--- config.mk ---
export PLATFORM = asap7
export DESIGN_NAME = pool_window_gen_flat
export DESIGN_NICKNAME = d
export VERILOG_FILES = /design/src/rtl/pool_window_if.sv /design/src/rtl/pool_window_gen.sv /design/src/flat_wrapper.sv
export SDC_FILE = /design/constraint.sdc
export NUM_CORES = 1
export LEC_CHECK = 0
export ABC_AREA = 1
export BUFFER_PORTS_ARGS = -buffer_cell BUFx2_ASAP7_75t_R
export CORE_AREA = 3 3 14.8 15
export CORNER = BC
export DETAILED_ROUTE_END_ITERATION = 8
export DIE_AREA = 0 0 17.8 18
export PLACE_DENSITY = 0.85
export SETUP_SLACK_MARGIN = 50.0
export SLEW_MARGIN = 10
export SYNTH_ARGS = -nofsm -noshare
export SYNTH_HDL_FRONTEND = slang
export SYNTH_SLANG_ARGS = --single-unit
--- constraint.sdc ---
# times in ps, capacitances in fF
create_clock -name clk -period 612 [get_ports clk]
set_input_delay 30.6 -clock clk [delete_from_list [all_inputs] [get_ports clk]]
set_output_delay 30.6 -clock clk [all_outputs]
set_load 2 [all_outputs]
--- src/rtl/pool_window_if.sv ---
// Stream-side bundle for pool_window_gen: a raster pixel input and a window output.
// Every channel is valid/ready: a transfer happens on a rising edge where valid && ready are both 1,
// and a source holding valid=1 keeps its payload stable until that transfer.
interface pool_window_if #(
   parameter int N     = 2,
   parameter int WIDTH = 8
);
   logic                   in_valid;
   logic                   in_ready;
   logic [WIDTH-1:0]       in_data;
   logic                   out_valid;
   logic                   out_ready;
   logic [N*N*WIDTH-1:0]   out_window;
   logic                   out_last;

   // master is the surrounding system (pixel source + window sink), slave is the window generator
   modport master (
      output in_valid, in_data, out_ready,
      input  in_ready, out_valid, out_window, out_last
   );

   modport slave (
      input  in_valid, in_data, out_ready,
      output in_ready, out_valid, out_window, out_last
   );
endinterface

--- src/rtl/pool_window_gen.sv ---
// Raster pixel stream to non-overlapping NxN window assembler (stride N) for max_pooling.
// Element (r,c) of a window sits at out_window[(r*N+c)*WIDTH +: WIDTH].
module pool_window_gen #(
   parameter int POOLING_NxN = 2,
   parameter int WIDTH       = 8,
   parameter int IMG_W       = 8,
   parameter int IMG_H       = 8
) (
   input  logic          clk,
   input  logic          rst_n,
   input  logic          clear,
   pool_window_if.slave  bus
);

   localparam int N        = POOLING_NxN;
   localparam int CW       = (IMG_W > 1) ? $clog2(IMG_W) : 1;
   localparam int RW       = (IMG_H > 1) ? $clog2(IMG_H) : 1;
   localparam int SW       = $clog2(N);
   localparam int LB_DEPTH = (N - 1) * IMG_W;
   localparam int LBW      = (LB_DEPTH > 1) ? $clog2(LB_DEPTH) : 1;
   localparam int OW       = N * N * WIDTH;

   localparam logic [CW-1:0] COL_LAST = CW'(IMG_W - 1);
   localparam logic [RW-1:0] ROW_LAST = RW'(IMG_H - 1);
   localparam logic [SW-1:0] SUB_LAST = SW'(N - 1);

   logic [CW-1:0]    col;
   logic [RW-1:0]    row;
   logic [SW-1:0]    sub_c;
   logic [SW-1:0]    sub_r;

   logic             in_ready_w;
   logic             accept;
   logic             complete;
   logic             row_end;
   logic             frame_end;
   logic [LBW-1:0]   wr_idx;

   logic [WIDTH-1:0] lb [LB_DEPTH];
   logic [WIDTH-1:0] sr [N-1];
   logic [OW-1:0]    win_next;

   logic             out_valid_q;
   logic             out_last_q;
   logic [OW-1:0]    out_window_q;

   assign in_ready_w     = !out_valid_q || bus.out_ready;
   assign bus.in_ready   = in_ready_w;
   assign bus.out_valid  = out_valid_q;
   assign bus.out_window = out_window_q;
   assign bus.out_last   = out_last_q;

   assign accept    = bus.in_valid && in_ready_w;
   assign complete  = accept && (sub_r == SUB_LAST) && (sub_c == SUB_LAST);
   assign row_end   = (col == COL_LAST);
   assign frame_end = row_end && (row == ROW_LAST);
   assign wr_idx    = LBW'(int'(sub_r) * IMG_W + int'(col));

   // sub_c/sub_r track col%N and row%N without a divider; they wrap with col/row
   // because the frame dimensions are multiples of N
   always_ff @(posedge clk or negedge rst_n) begin
      if (!rst_n) begin
         col   <= '0;
         row   <= '0;
         sub_c <= '0;
         sub_r <= '0;
      end else if (clear) begin
         col   <= '0;
         row   <= '0;
         sub_c <= '0;
         sub_r <= '0;
      end else if (accept) begin
         col   <= row_end ? '0 : col + 1'b1;
         sub_c <= (sub_c == SUB_LAST) ? '0 : sub_c + 1'b1;
         if (row_end) begin
            row   <= frame_end ? '0 : row + 1'b1;
            sub_r <= (sub_r == SUB_LAST) ? '0 : sub_r + 1'b1;
         end
      end
   end

   // Upper N-1 rows of a band go to the line buffer; the bottom row only needs
   // the last N-1 pixels of the current tile, kept in a short shift register.
   always_ff @(posedge clk) begin
      if (accept) begin
         if (sub_r != SUB_LAST) begin
            lb[wr_idx] <= bus.in_data;
         end else begin
            for (int i = 0; i < N - 2; i++) begin
               sr[i] <= sr[i+1];
            end
            sr[N-2] <= bus.in_data;
         end
      end
   end

   always_comb begin
      win_next = '0;
      for (int r = 0; r < N - 1; r++) begin
         for (int c = 0; c < N; c++) begin
            win_next[(r*N+c)*WIDTH +: WIDTH] = lb[LBW'(r * IMG_W + int'(col) - (N - 1) + c)];
         end
      end
      for (int c = 0; c < N - 1; c++) begin
         win_next[((N-1)*N+c)*WIDTH +: WIDTH] = sr[c];
      end
      win_next[(N*N-1)*WIDTH +: WIDTH] = bus.in_data;
   end

   always_ff @(posedge clk or negedge rst_n) begin
      if (!rst_n) begin
         out_valid_q  <= 1'b0;
         out_last_q   <= 1'b0;
         out_window_q <= '0;
      end else if (clear) begin
         out_valid_q  <= 1'b0;
         out_last_q   <= 1'b0;
         out_window_q <= '0;
      end else if (complete) begin
         out_valid_q  <= 1'b1;
         out_last_q   <= frame_end;
         out_window_q <= win_next;
      end else if (out_valid_q && bus.out_ready) begin
         out_valid_q  <= 1'b0;
      end
   end

endmodule
--- src/flat_wrapper.sv ---
// flat-port wrapper written by rule: the top's interface ports become plain ports
module pool_window_gen_flat 
#(
   parameter int POOLING_NxN = 2,
   parameter int WIDTH       = 8,
   parameter int IMG_W       = 8,
   parameter int IMG_H       = 8
)
  (clk, rst_n, clear, bus_in_valid, bus_in_data, bus_out_ready, bus_in_ready, bus_out_valid, bus_out_window, bus_out_last);
  pool_window_if #(.WIDTH(WIDTH)) bus_i ();
  input  logic clk;
  input  logic rst_n;
  input  logic clear;
  input wire logic [$bits(bus_i.in_valid)-1:0] bus_in_valid;
  input wire logic [$bits(bus_i.in_data)-1:0] bus_in_data;
  input wire logic [$bits(bus_i.out_ready)-1:0] bus_out_ready;
  output wire logic [$bits(bus_i.in_ready)-1:0] bus_in_ready;
  output wire logic [$bits(bus_i.out_valid)-1:0] bus_out_valid;
  output wire logic [$bits(bus_i.out_window)-1:0] bus_out_window;
  output wire logic [$bits(bus_i.out_last)-1:0] bus_out_last;
  assign bus_i.in_valid = bus_in_valid;
  assign bus_i.in_data = bus_in_data;
  assign bus_i.out_ready = bus_out_ready;
  assign bus_in_ready = bus_i.in_ready;
  assign bus_out_valid = bus_i.out_valid;
  assign bus_out_window = bus_i.out_window;
  assign bus_out_last = bus_i.out_last;
  pool_window_gen #(.POOLING_NxN(POOLING_NxN), .WIDTH(WIDTH), .IMG_W(IMG_W), .IMG_H(IMG_H)) u_core (.clk(clk), .rst_n(rst_n), .clear(clear), .bus(bus_i));
endmodule
==> impl_metrics.json, run 1 <==
{
  "setup_total_negative_slack_ps": 0,
  "die-width_um": 17.8,
  "placementRows": 43,
  "grt_max_degree": 43,
  "worst_slew_pin_slew_ps": 186,
  "layout.area.seq_um2": 36.9,
  "irDropWorstVdd_uv": 3510,
  "sw_frac_of_total_pct": 30.1,
  "cts_buffer_depth": 2,
  "hp_class": "primary input to flip-flop",
  "critical_path_arrival_ps": 404,
  "routedLengthm2_um": 616,
  "clock_tree.htree_level_count": 4,
  "finalCriticalPeriod_ps": 358,
  "ios": 48,
  "drt_first_pass_iters": 4,
  "first_iter_violations": 173,
  "clock_sink_count": 114,
  "final.setup_skew_ps": 2.98,
  "cts_made_buffers": 17,
  "floorplan.die_area_um2": 320,
  "yosysWarningCount": 1,
  "route.detailed.wl_per_inst_um": 2.22,
  "cts.root.buffer_cell": "BUFx4_ASAP7_75t_R",
  "worst-r2r-setup-slack_ps": 254,
  "mostFrequentLayoutCell": "OAI21x1_ASAP7_75t_R",
  "netlist_instances": 633,
  "routability_congestion_estimate_from_global_placement": 0.581,
  "grt_use_total_pct": 6.83,
  "antenna-diode-count": 0,
  "startpoint_type": "flip-flop",
  "critical_path_class": "flip-flop to flip-flop",
  "average_via_count_per_standard_cell": 7.00,
  "m3_wirelength_um": 872,
  "critical_path_required_ps": 659,
  "unrepaired_setup_endpoints_after_global_routing": "no",
  "yosysUniqueCellTypes": 28,
  "via_count_of_the_first_global_routing_pass": 5302,
  "layout-area-overhead-vs-synth_pct": 12.1,
  "pwr-share-clk_pct": 42.8,
  "max_cap_viol_count": 0,
  "cellLeakagePower_uw": 0.0541,
  "finalMaxSlewViolations": 0,
  "finish.net_count": 724,
  "status": "complete, no violations",
  "stdcell_area_um2": 98.7,
  "clock_tree_from_tritoncts": "done",
  "worst_slew_slack_as_a_fraction_of_its_limit_pct": 42.0,
  "worstSkewPairLatency_ps": 61,
  "multi_input_combinational_cell_area_um2": 44.2,
  "timing.final.hold_violations": 0,
  "m4WireLength_um": 241,
  "route.detailed.drc": 0,
  "grt_pass1_wl_um": 2780,
  "placement.io_buffers": 47,
  "max_freq_ghz": 2.80,
  "drive_above_1_share_pct": 16.3,
  "worst_setup_hold_path_clk_slew_ps": 10,
  "yosysSeqAreaShare_pct": 41.9,
  "crit_fanout": 31,
  "setup_violations": 0,
  "pwr-share-comb_pct": 15.5,
  "core_region_um2": 137,
  "final_antenna_net_count": 0,
  "floorplan.die.height_um": 18,
  "most_frequent_cells_in_the_layout": "OAI21x1_ASAP7_75t_R, NAND2x1_ASAP7_75t_R, NOR2x1_ASAP7_75t_R",
  "power-per-cell-area_nw_per_um2": 8750,
  "wl_um": 1800,
  "pwr-share-seq_pct": 41.7,
  "leftover_overflow_at_the_end_of_global_routing": 0,
  "power.net_switching_uw": 260,
  "start_util_pct": 64.4,
  "place.detailed.hpwl_um": 1310,
  "synth_area_um2": 88.0,
  "postSynthAreaPerCell_um2": 0.139,
  "yosys_register_bits": 114,
  "internal_power_uw": 604,
  "route.vias.total": 5672,
  "endpoint_kind": "flip-flop",
  "total_placed_instance_area_um2": 92.0,
  "fill_cells": 674,
  "post-route-period-util_pct": 58.4
}
-- cell usage after synthesis, drive strengths merged --
cell       instances  area share (%)
OR2                3            0.30
AND3               9            0.89
AOI21              3            0.40
INV               62             3.3
TIEHI              1           0.050
AND2               2            0.20
NOR2              91             9.2
OAI22             47             7.8
DFFHQN            72              24
DFFASRHQN         42              18
OA211              1            0.13
OAI21            105              14
XOR2               1            0.18
NAND2            102              10
OR4                1            0.12
OA21               3            0.35
AO21              20             2.0
NOR3              24             4.4
BUF               44             4.5
-- cell families (layout without fill, tap and decap cells) --
group                     after synthesis  in the layout  share of synthesized area, %
AOI/OAI and AO/OA                     179            179                          24.6
xor gates and xnor gates                1              1                         0.182
buffers and inverters                 106            156                          7.80
and+or+nand+nor                       232            232                          25.5
other                                   1             42                        0.0497
DFF                                   114            114                          41.9
-- routing by layer --
| metal | share of wire [%] | vias to the layer above | global-route usage (%) |
|---|---|---|---|
| M7 | 0 | - | 0 |
| M6 | 0 | 0 | 0 |
| M2 | 34 | 3111 | 14.1 |
| M5 | 3.6 | 0 | 2.35 |
| M4 | 13 | 57 | 3.62 |
| M3 | 49 | 325 | 13.4 |
| M1 | - | 2179 | - |
-- metrics by stage --
stage | hold WS (ps) | worst slack, ps | cells | util [%] | total power, µW
floorplan | 13.7 | 403 | 674 | - | 479
global placement | 35.0 | 264 | 765 | 67.3 | 495
detailed placement | 35.3 | 255 | 765 | 67.3 | 499
CTS | 3.26 | 258 | 809 | 72.2 | 865
global route | 3.09 | 245 | 810 | 72.2 | 885
finish | 5.27 | 254 | 810 | 72.2 | 864
-- power groups by stage --
stage | Sequential, µW | Clock [µW] | Combinational (µW)
3_3_place_gp | 366 | 0 | 129
6_report | 360 | 370 | 134
2_1_floorplan | 356 | 0 | 122
3_5_place_dp | 367 | 0 | 132
4_1_cts | 360 | 371 | 134
5_1_grt | 363 | 382 | 140
-- registers in the layout (all words and copies together), names as in the netlist --
name and flops:
u_core.bus.out_last 1, u_core.sr 8, u_core.sub_r 1, u_core.col 3, u_core.bus.out_valid 1, u_core.lb 64
u_core.bus.out_window 32, u_core.row 3, u_core.sub_c 1
-- area by class of cell --
class,instances,area share (%)
multi-input cells,412,44.8
flip-flops and latches,114,37.4
clock buffers,28,5.54
repair buffers,62,4.61
inverters,62,2.97
well taps,86,2.54
tie cells,42,1.86
clock inverters,4,0.310
-- worst max-delay path: stages, from the launching register on --
cell                     delay [ps]
DFFASRHQNx1_ASAP7_75t_R         112
INVx2_ASAP7_75t_R                49
NAND2x1_ASAP7_75t_R              10
BUFx3_ASAP7_75t_R                43
INVx1_ASAP7_75t_R                26
AND3x1_ASAP7_75t_R               68
NAND2x1_ASAP7_75t_R              16
OAI21x1_ASAP7_75t_R               9
-- timing repair --
item	4_1_cts	5_1_grt
setup buffers	0	0
hold endpoints to repair	25	3
resized for setup	0	0
hold buffers	12	1
-- path summary, 6_finish.rpt --
kind	startpoint	endpoint	cells after the start
hold reg to reg	u_core.sr[0][4]	u_core.bus.out_window[20]	1
hold / removal	bus_out_ready	u_core.bus.out_valid	4
setup reg to reg	u_core.col[0]	u_core.lb[5][1]	7
max in group asynchronous	rst_n	u_core.bus.out_window[9]	3
setup / recovery	u_core.col[0]	u_core.lb[5][1]	7
min in group asynchronous	rst_n	u_core.bus.out_window[12]	3
(Power assumes the default switching activity.)
==> run 2: changes to the inputs <==
--- a/config.mk
+++ b/config.mk
@@ -5,13 +5,13 @@
 export SDC_FILE = /design/constraint.sdc
 export NUM_CORES = 1
 export LEC_CHECK = 0
-export ABC_AREA = 1
+export ABC_AREA = 0
 export BUFFER_PORTS_ARGS = -buffer_cell BUFx2_ASAP7_75t_R
-export CORE_AREA = 3 3 14.8 15
+export CORE_AREA = 3 3 15.4 15.6
 export CORNER = BC
 export DETAILED_ROUTE_END_ITERATION = 8
-export DIE_AREA = 0 0 17.8 18
-export PLACE_DENSITY = 0.85
+export DIE_AREA = 0 0 18.4 18.6
+export PLACE_DENSITY = 0.78
 export SETUP_SLACK_MARGIN = 50.0
 export SLEW_MARGIN = 10
 export SYNTH_ARGS = -nofsm -noshare
==> constraint.sdc (replaced) <==
# times in ps, capacitances in fF
create_clock -name clk -period 300 [get_ports clk]
set_input_delay 15 -clock clk [delete_from_list [all_inputs] [get_ports clk]]
set_output_delay 15 -clock clk [all_outputs]
set_load 2 [all_outputs]
==> impl_metrics.json, run 2 <==
{
  "critical_path_arrival_ps": 286,
  "drt_first_pass_iters": 4,
  "cts_buffer_depth": 2,
  "top_register": "u_core.lb",
  "first_iter_violations": 157,
  "max_incr_delay_on_cp_ps": 60,
  "final.setup_skew_ps": 4.38,
  "series_of_cell_instances_along_the_critical_path": "BUFx6f, OA211x2, OA211x2, AO221x2",
  "unrepaired_setup_endpoints_after_global_routing": "no",
  "asyncSetResetFlopFracSynth_pct": 36.8,
  "cellLeakagePower_uw": 0.0535,
  "ios": 48,
  "layout-area-overhead-vs-synth_pct": 12.6,
  "timing.final.hold_violations": 0,
  "min_delay_path_depth": 4,
  "clock_tree_from_tritoncts": "done",
  "floorplan.die.height_um": 18.6,
  "finish.net_count": 711,
  "pwr-share-seq_pct": 38.5,
  "mostFrequentLayoutCell": "NAND2x1_ASAP7_75t_R",
  "via_count_of_the_first_global_routing_pass": 5203,
  "path_depth": 4,
  "synth_area_um2": 83.1,
  "fill_cells": 765,
  "cp_num_buf_inv": 1,
  "average_via_count_per_standard_cell": 7.17,
  "yosys-top-cells-area": "DFFHQNx1_ASAP7_75t_R, DFFASRHQNx1_ASAP7_75t_R, NAND2x1_ASAP7_75t_R, OA211x2_ASAP7_75t_R, OA21x2_ASAP7_75t_R",
  "wl_um": 1730,
  "yosysUniqueCellTypes": 35,
  "cts_made_buffers": 17,
  "sw_frac_of_total_pct": 26.1,
  "worst_slew_pin_slew_ps": 148,
  "internal_power_uw": 1270,
  "post-route-period-util_pct": 77.0,
  "drive_above_1_share_pct": 37.1,
  "routability_congestion_estimate_from_global_placement": 0.555,
  "leftover_overflow_at_the_end_of_global_routing": 0,
  "max_freq_ghz": 4.33,
  "hp_class": "primary input to flip-flop",
  "clock_sink_count": 114,
  "worst_setup_hold_path_clk_slew_ps": 11,
  "grt_max_degree": 75,
  "clock_tree.htree_level_count": 4,
  "finalMaxSlewViolations": 0,
  "synth_top_area_cell": "DFFHQNx1_ASAP7_75t_R",
  "finalCriticalPeriod_ps": 231,
  "grt_pass1_wl_um": 2680,
  "power-per-cell-area_nw_per_um2": 18400,
  "ys_dominant_reg_cell": "DFFHQNx1_ASAP7_75t_R",
  "start_util_pct": 55.3,
  "route.detailed.drc": 0,
  "synth_top_area_share_pct": 25.3,
  "core_region_um2": 150,
  "numPlacedInstances": 744,
  "most_frequent_cells_in_the_layout": "NAND2x1_ASAP7_75t_R, INVx1_ASAP7_75t_R, BUFx2_ASAP7_75t_R",
  "yosysSeqAreaShare_pct": 44.4,
  "dp_worst_setup_slack_ps": 73.6,
  "yosysWarningCount": 1,
  "critical_path_required_ps": 355,
  "critical_path_class": "flip-flop to flip-flop",
  "placementRows": 45,
  "startpoint_type": "flip-flop",
  "netlist_top_cells_count": "NAND2x1_ASAP7_75t_R, INVx1_ASAP7_75t_R, DFFHQNx1_ASAP7_75t_R",
  "grt_use_total_pct": 6.09,
  "setup_violations": 0,
  "gate_family_responsible_for_the_most_delay_along_the_worst_path": "compound AO/OA/AOI/OAI gates",
  "endpoint_kind": "flip-flop",
  "cts.root.buffer_cell": "BUFx4_ASAP7_75t_R",
  "netlist_instances": 614,
  "cpMaxStageDelayCell": "DFFASRHQNx1_ASAP7_75t_R",
  "die-width_um": 18.4,
  "cts_setup_buffers": 0,
  "power.net_switching_uw": 450,
  "stdcell_count": 801,
  "crit_fanout": 74,
  "worstSkewPairLatency_ps": 62,
  "largest_register_ff_count": 64,
  "setup_total_negative_slack_ps": 0,
  "fin_hold_ws_ps": 1.92,
  "pwr-share-comb_pct": 20.6,
  "postSynthAreaPerCell_um2": 0.135,
  "placement.io_buffers": 47,
  "yosys_register_bits": 114,
  "place.detailed.hpwl_um": 1190,
  "pwr-share-clk_pct": 40.9,
  "max_cap_viol_count": 0,
  "status": "complete, no violations",
  "worst_slew_slack_as_a_fraction_of_its_limit_pct": 53.7,
  "final_core_util_pct": 62.3,
  "route.detailed.wl_per_inst_um": 2.16,
  "antenna-diode-count": 0,
  "final_antenna_net_count": 0,
  "cell_depth_of_the_worst_flop_to_flop_path": 4,
  "path_common_cell": "OA211x2_ASAP7_75t_R",
  "floorplan.die_area_um2": 342,
  "synth.most_common_cell": "NAND2x1_ASAP7_75t_R",
  "irDropWorstVdd_uv": 5130,
  "route.vias.total": 5747,
  "setup_ws_ps": 69.1
}
## run 2: metal layers
| metal | part of all wire [%] | routed length (µm) | track usage [%] |
|---|---|---|---|
| M2 | 36 | 621 | 13.0 |
| M5 | 2.7 | 47 | 1.62 |
| M7 | 0 | 0 | 0 |
| M6 | 0 | 0 | 0 |
| M4 | 10 | 177 | 2.03 |
| M3 | 51 | 883 | 12.8 |
## run 2: kinds of logic (layout without fill, tap and decap cells)
logic type                Yosys count  after routing  synth area share [%]
AOI/OAI and AO/OA                 190            190                  25.8
xor gates and xnor gates            7              7                  1.35
buffers and inverters             138            194                  10.7
DFF                               114            114                  44.4
other                               1             42                0.0527
and+or+nand+nor                   164            164                  17.7
## run 2: power groups by stage
| stage | combinational, µW | clock (µW) | sequential, µW |
|---|---|---|---|
| after floorplan | 327 | 0 | 668 |
| after CTS | 352 | 709 | 663 |
| final | 355 | 705 | 663 |
| after detailed placement | 344 | 0 | 675 |
| after global placement | 338 | 0 | 674 |
| after global routing | 370 | 729 | 667 |
## run 2: layout make-up
class,count,area (µm²),area share (%)
Tie cell,42,1.84,1.96
Clock inverter,1,0.0729,0.0779
Clock buffer,31,5.31,5.67
Inverter,84,3.70,3.96
Tap cell,90,2.62,2.81
Sequential cell,114,36.9,39.5
Multi-Input combinational cell,361,37.3,39.8
Timing Repair Buffer,78,5.83,6.23
## run 2: what timing repair did
item / 4_1_cts / 5_1_grt
endpoints found under the hold margin: 139 / 0
resized for setup: 0 / 0
hold buffers: 25 / 0
## run 2: worst paths after layout
path	start	to	slack (ps)
min	bus_in_data[5]	u_core.bus.out_window[29]	2
max reg2reg	u_core.col[1]	u_core.bus.out_window[6]	69
min reg2reg	u_core.sr[0][7]	u_core.bus.out_window[23]	35
min in group asynchronous	rst_n	u_core.bus.out_window[4]	2
max	u_core.col[1]	u_core.bus.out_window[6]	69
max in group asynchronous	rst_n	u_core.bus.out_window[24]	262
## run 2: stage by stage
stage	power [µW]	instance area [µm²]
final	1720	93.5
after floorplan	995	84.9
after global placement	1010	86.3
after global routing	1770	93.5
after CTS	1720	93.5
after detailed placement	1020	86.3
## run 2: worst register-to-register path, stage delays in order, from the launching register on
cell,delay [ps]
DFFASRHQNx1_ASAP7_75t_R,60
BUFx6f_ASAP7_75t_R,33
OA211x2_ASAP7_75t_R,84
OA211x2_ASAP7_75t_R,23
AO221x2_ASAP7_75t_R,26
==> run 3: changes to the inputs <==
--- a/config.mk
+++ b/config.mk
@@ -7,11 +7,11 @@
 export LEC_CHECK = 0
 export ABC_AREA = 0
 export BUFFER_PORTS_ARGS = -buffer_cell BUFx2_ASAP7_75t_R
-export CORE_AREA = 3 3 15.4 15.6
+export CORE_AREA = 3 3 14.9 15.1
 export CORNER = BC
 export DETAILED_ROUTE_END_ITERATION = 8
-export DIE_AREA = 0 0 18.4 18.6
-export PLACE_DENSITY = 0.78
+export DIE_AREA = 0 0 17.9 18.1
+export PLACE_DENSITY = 0.8
 export SETUP_SLACK_MARGIN = 50.0
 export SLEW_MARGIN = 10
 export SYNTH_ARGS = -nofsm -noshare
==> constraint.sdc (replaced) <==
# times in ps, capacitances in fF
create_clock -name clk -period 220 [get_ports clk]
set_input_delay 11 -clock clk [delete_from_list [all_inputs] [get_ports clk]]
set_output_delay 11 -clock clk [all_outputs]
set_load 2 [all_outputs]
==> impl_metrics.json, run 3 (synthesis results as in run 2) <==
{
  "ios": 48,
  "leftover_overflow_at_the_end_of_global_routing": 0,
  "cts_made_buffers": 17,
  "die-width_um": 17.9,
  "grt_use_total_pct": 7.22,
  "cp_num_buf_inv": 3,
  "route.detailed.drc": 0,
  "finalMaxSlewViolations": 0,
  "critical_path_arrival_ps": 241,
  "finish.net_count": 782,
  "cell_depth_of_the_worst_flop_to_flop_path": 6,
  "clock_tree.htree_level_count": 4,
  "grt_pass1_wl_um": 2960,
  "route.vias.total": 6556,
  "multi_input_combinational_cell_area_um2": 39.4,
  "floorplan.die.height_um": 18.1,
  "drive_above_1_share_pct": 46.4,
  "grt_max_degree": 43,
  "timing.final.hold_violations": 0,
  "hp_class": "primary input to asynchronous set/reset pin",
  "gate_family_responsible_for_the_most_delay_along_the_worst_path": "buffers and inverters",
  "top_register": "u_core.lb",
  "place.detailed.hpwl_um": 1190,
  "wl_um": 2150,
  "placement.io_buffers": 47,
  "core_region_um2": 137,
  "layout-area-overhead-vs-synth_pct": 23.7,
  "final_antenna_net_count": 0,
  "power-per-cell-area_nw_per_um2": 23600,
  "max_incr_delay_on_cp_ps": 49,
  "worst_slew_pin_slew_ps": 147,
  "worst_slew_slack_as_a_fraction_of_its_limit_pct": 54.0,
  "cts_buffer_depth": 2,
  "placementRows": 43,
  "mostFrequentLayoutCell": "BUFx2_ASAP7_75t_R",
  "route.detailed.wl_per_inst_um": 2.48,
  "critical_path.reg2reg.startpoint": "u_core.col[1]",
  "fin_hold_ws_ps": 0.949,
  "drt_first_pass_iters": 5,
  "clock_sink_count": 114,
  "clock_tree_from_tritoncts": "done",
  "largest_register_ff_count": 64,
  "unrepaired_setup_endpoints_after_global_routing": "yes",
  "irDropWorstVdd_uv": 11600,
  "post-route-period-util_pct": 85.7,
  "critical_path_required_ps": 272,
  "status": "complete, no violations",
  "series_of_cell_instances_along_the_critical_path": "BUFx3, BUFx10, OR4x1, BUFx3, NAND2x1, OA21x2",
  "cpMaxStageDelayCell": "DFFASRHQNx1_ASAP7_75t_R",
  "max_cap_viol_count": 0,
  "cellLeakagePower_uw": 0.0663,
  "first_iter_violations": 226,
  "startpoint_type": "flip-flop",
  "average_via_count_per_standard_cell": 7.55,
  "layout.area.seq_um2": 36.9,
  "antenna-diode-count": 0,
  "start_util_pct": 60.5,
  "critical_path_class": "flip-flop to flip-flop",
  "routability_congestion_estimate_from_global_placement": 0.541,
  "setup_violations": 0,
  "final.setup_skew_ps": 2.92,
  "finalCriticalPeriod_ps": 189,
  "stdcell_area_um2": 103,
  "crit_fanout": 16,
  "cts.root.buffer_cell": "BUFx4_ASAP7_75t_R",
  "worst_setup_hold_path_clk_slew_ps": 10,
  "endpoint_kind": "flip-flop",
  "max_freq_ghz": 5.30,
  "path_depth": 6,
  "cp-startpoint": "u_core.col[1]",
  "floorplan.die_area_um2": 324,
  "setup_total_negative_slack_ps": 0,
  "most_frequent_cells_in_the_layout": "BUFx2_ASAP7_75t_R, INVx1_ASAP7_75t_R, NAND2x1_ASAP7_75t_R",
  "total_placed_instance_area_um2": 88.0,
  "worstSkewPairLatency_ps": 61,
  "via_count_of_the_first_global_routing_pass": 5496,
  "fill_cells": 612,
  "path_common_cell": "BUFx3_ASAP7_75t_R"
}
==> run 3: changes by cell type in the layout (fill, tap and decap cells not counted), moves of 3 or more <==
cell and delta:
NOR2x2_ASAP7_75t_R +4, BUFx6f_ASAP7_75t_R +19, NOR2x1_ASAP7_75t_R -4, NAND2x1_ASAP7_75t_R -14, AO22x1_ASAP7_75t_R -8, BUFx4f_ASAP7_75t_R +3, OA21x2_ASAP7_75t_R +4, BUFx2_ASAP7_75t_R +9
AO22x2_ASAP7_75t_R +8, NAND2x2_ASAP7_75t_R +14, INVx3_ASAP7_75t_R +5, BUFx3_ASAP7_75t_R +23
==> run 3: worst min-delay path: stages <==
cell and delay [ps]:
BUFx2_ASAP7_75t_R 10, BUFx2_ASAP7_75t_R 11, BUFx2_ASAP7_75t_R 57
==> run 3: final cells by class <==
class / instances / area share, %
clock buffer: 26 / 4.76
clock inverter: 6 / 0.454
inverter: 84 / 3.70
multi-input combinational: 369 / 38.4
sequential: 114 / 35.9
tap: 86 / 2.44
tie: 42 / 1.79
timing repair buffer: 141 / 12.5
==> run 3: path summary, 6_finish.rpt <==
check / endpoint / slack [ps]
worst min register to register: u_core.bus.out_window[22] / 34
min in group clk: u_core.bus.out_valid / 8
max in group asynchronous: u_core.bus.out_window[30] / 187
worst max register to register: u_core.lb[2][5] / 31
worst min-delay path: u_core.bus.out_last / 0.9
worst max-delay path: u_core.lb[2][5] / 31
==> run 3: stage by stage <==
| stage | std cells | setup WS, ps | power [µW] | utilization, % |
|---|---|---|---|---|
| 4_1_cts | 844 | 35.1 | 2380 | 72.1 |
| 5_1_grt | 868 | 29.5 | 2480 | 74.8 |
| 3_3_place_gp | 755 | 26.8 | 1390 | 64.1 |
| 6_report | 868 | 31.4 | 2420 | 74.8 |
| 2_1_floorplan | 655 | 36.3 | 1370 | - |
| 3_5_place_dp | 755 | 24.6 | 1400 | 64.1 |
==> run 3: layer usage <==
metal  up-vias  share of wire [%]  global-route usage [%]  wire (µm)
M1        2357                  -                       -          -
M2        3532                 32                    15.6        685
M3         600                 50                    14.5       1090
M4          67                 15                    3.25        331
M5           0                2.3                    1.76         49
M6           0                  0                       0          0
M7           -                  0                       0          0
==> run 3: timing repair <==
action | CTS | global route
hold endpoints to repair | 134 | 0
gates resized for setup | 26 | 43
pin swaps | 12 | 26
setup buffers | 15 | 13
hold buffers | 34 | 0
endpoints found under the setup margin | 97 | 90
cloned | 8 | 11
==> run 3: where the power goes <==
part	total [µW]	internal (µW)	switching [µW]
clock network	961	619	342
registers	909	814	95.2
logic	555	320	235
total	2420	1750	673
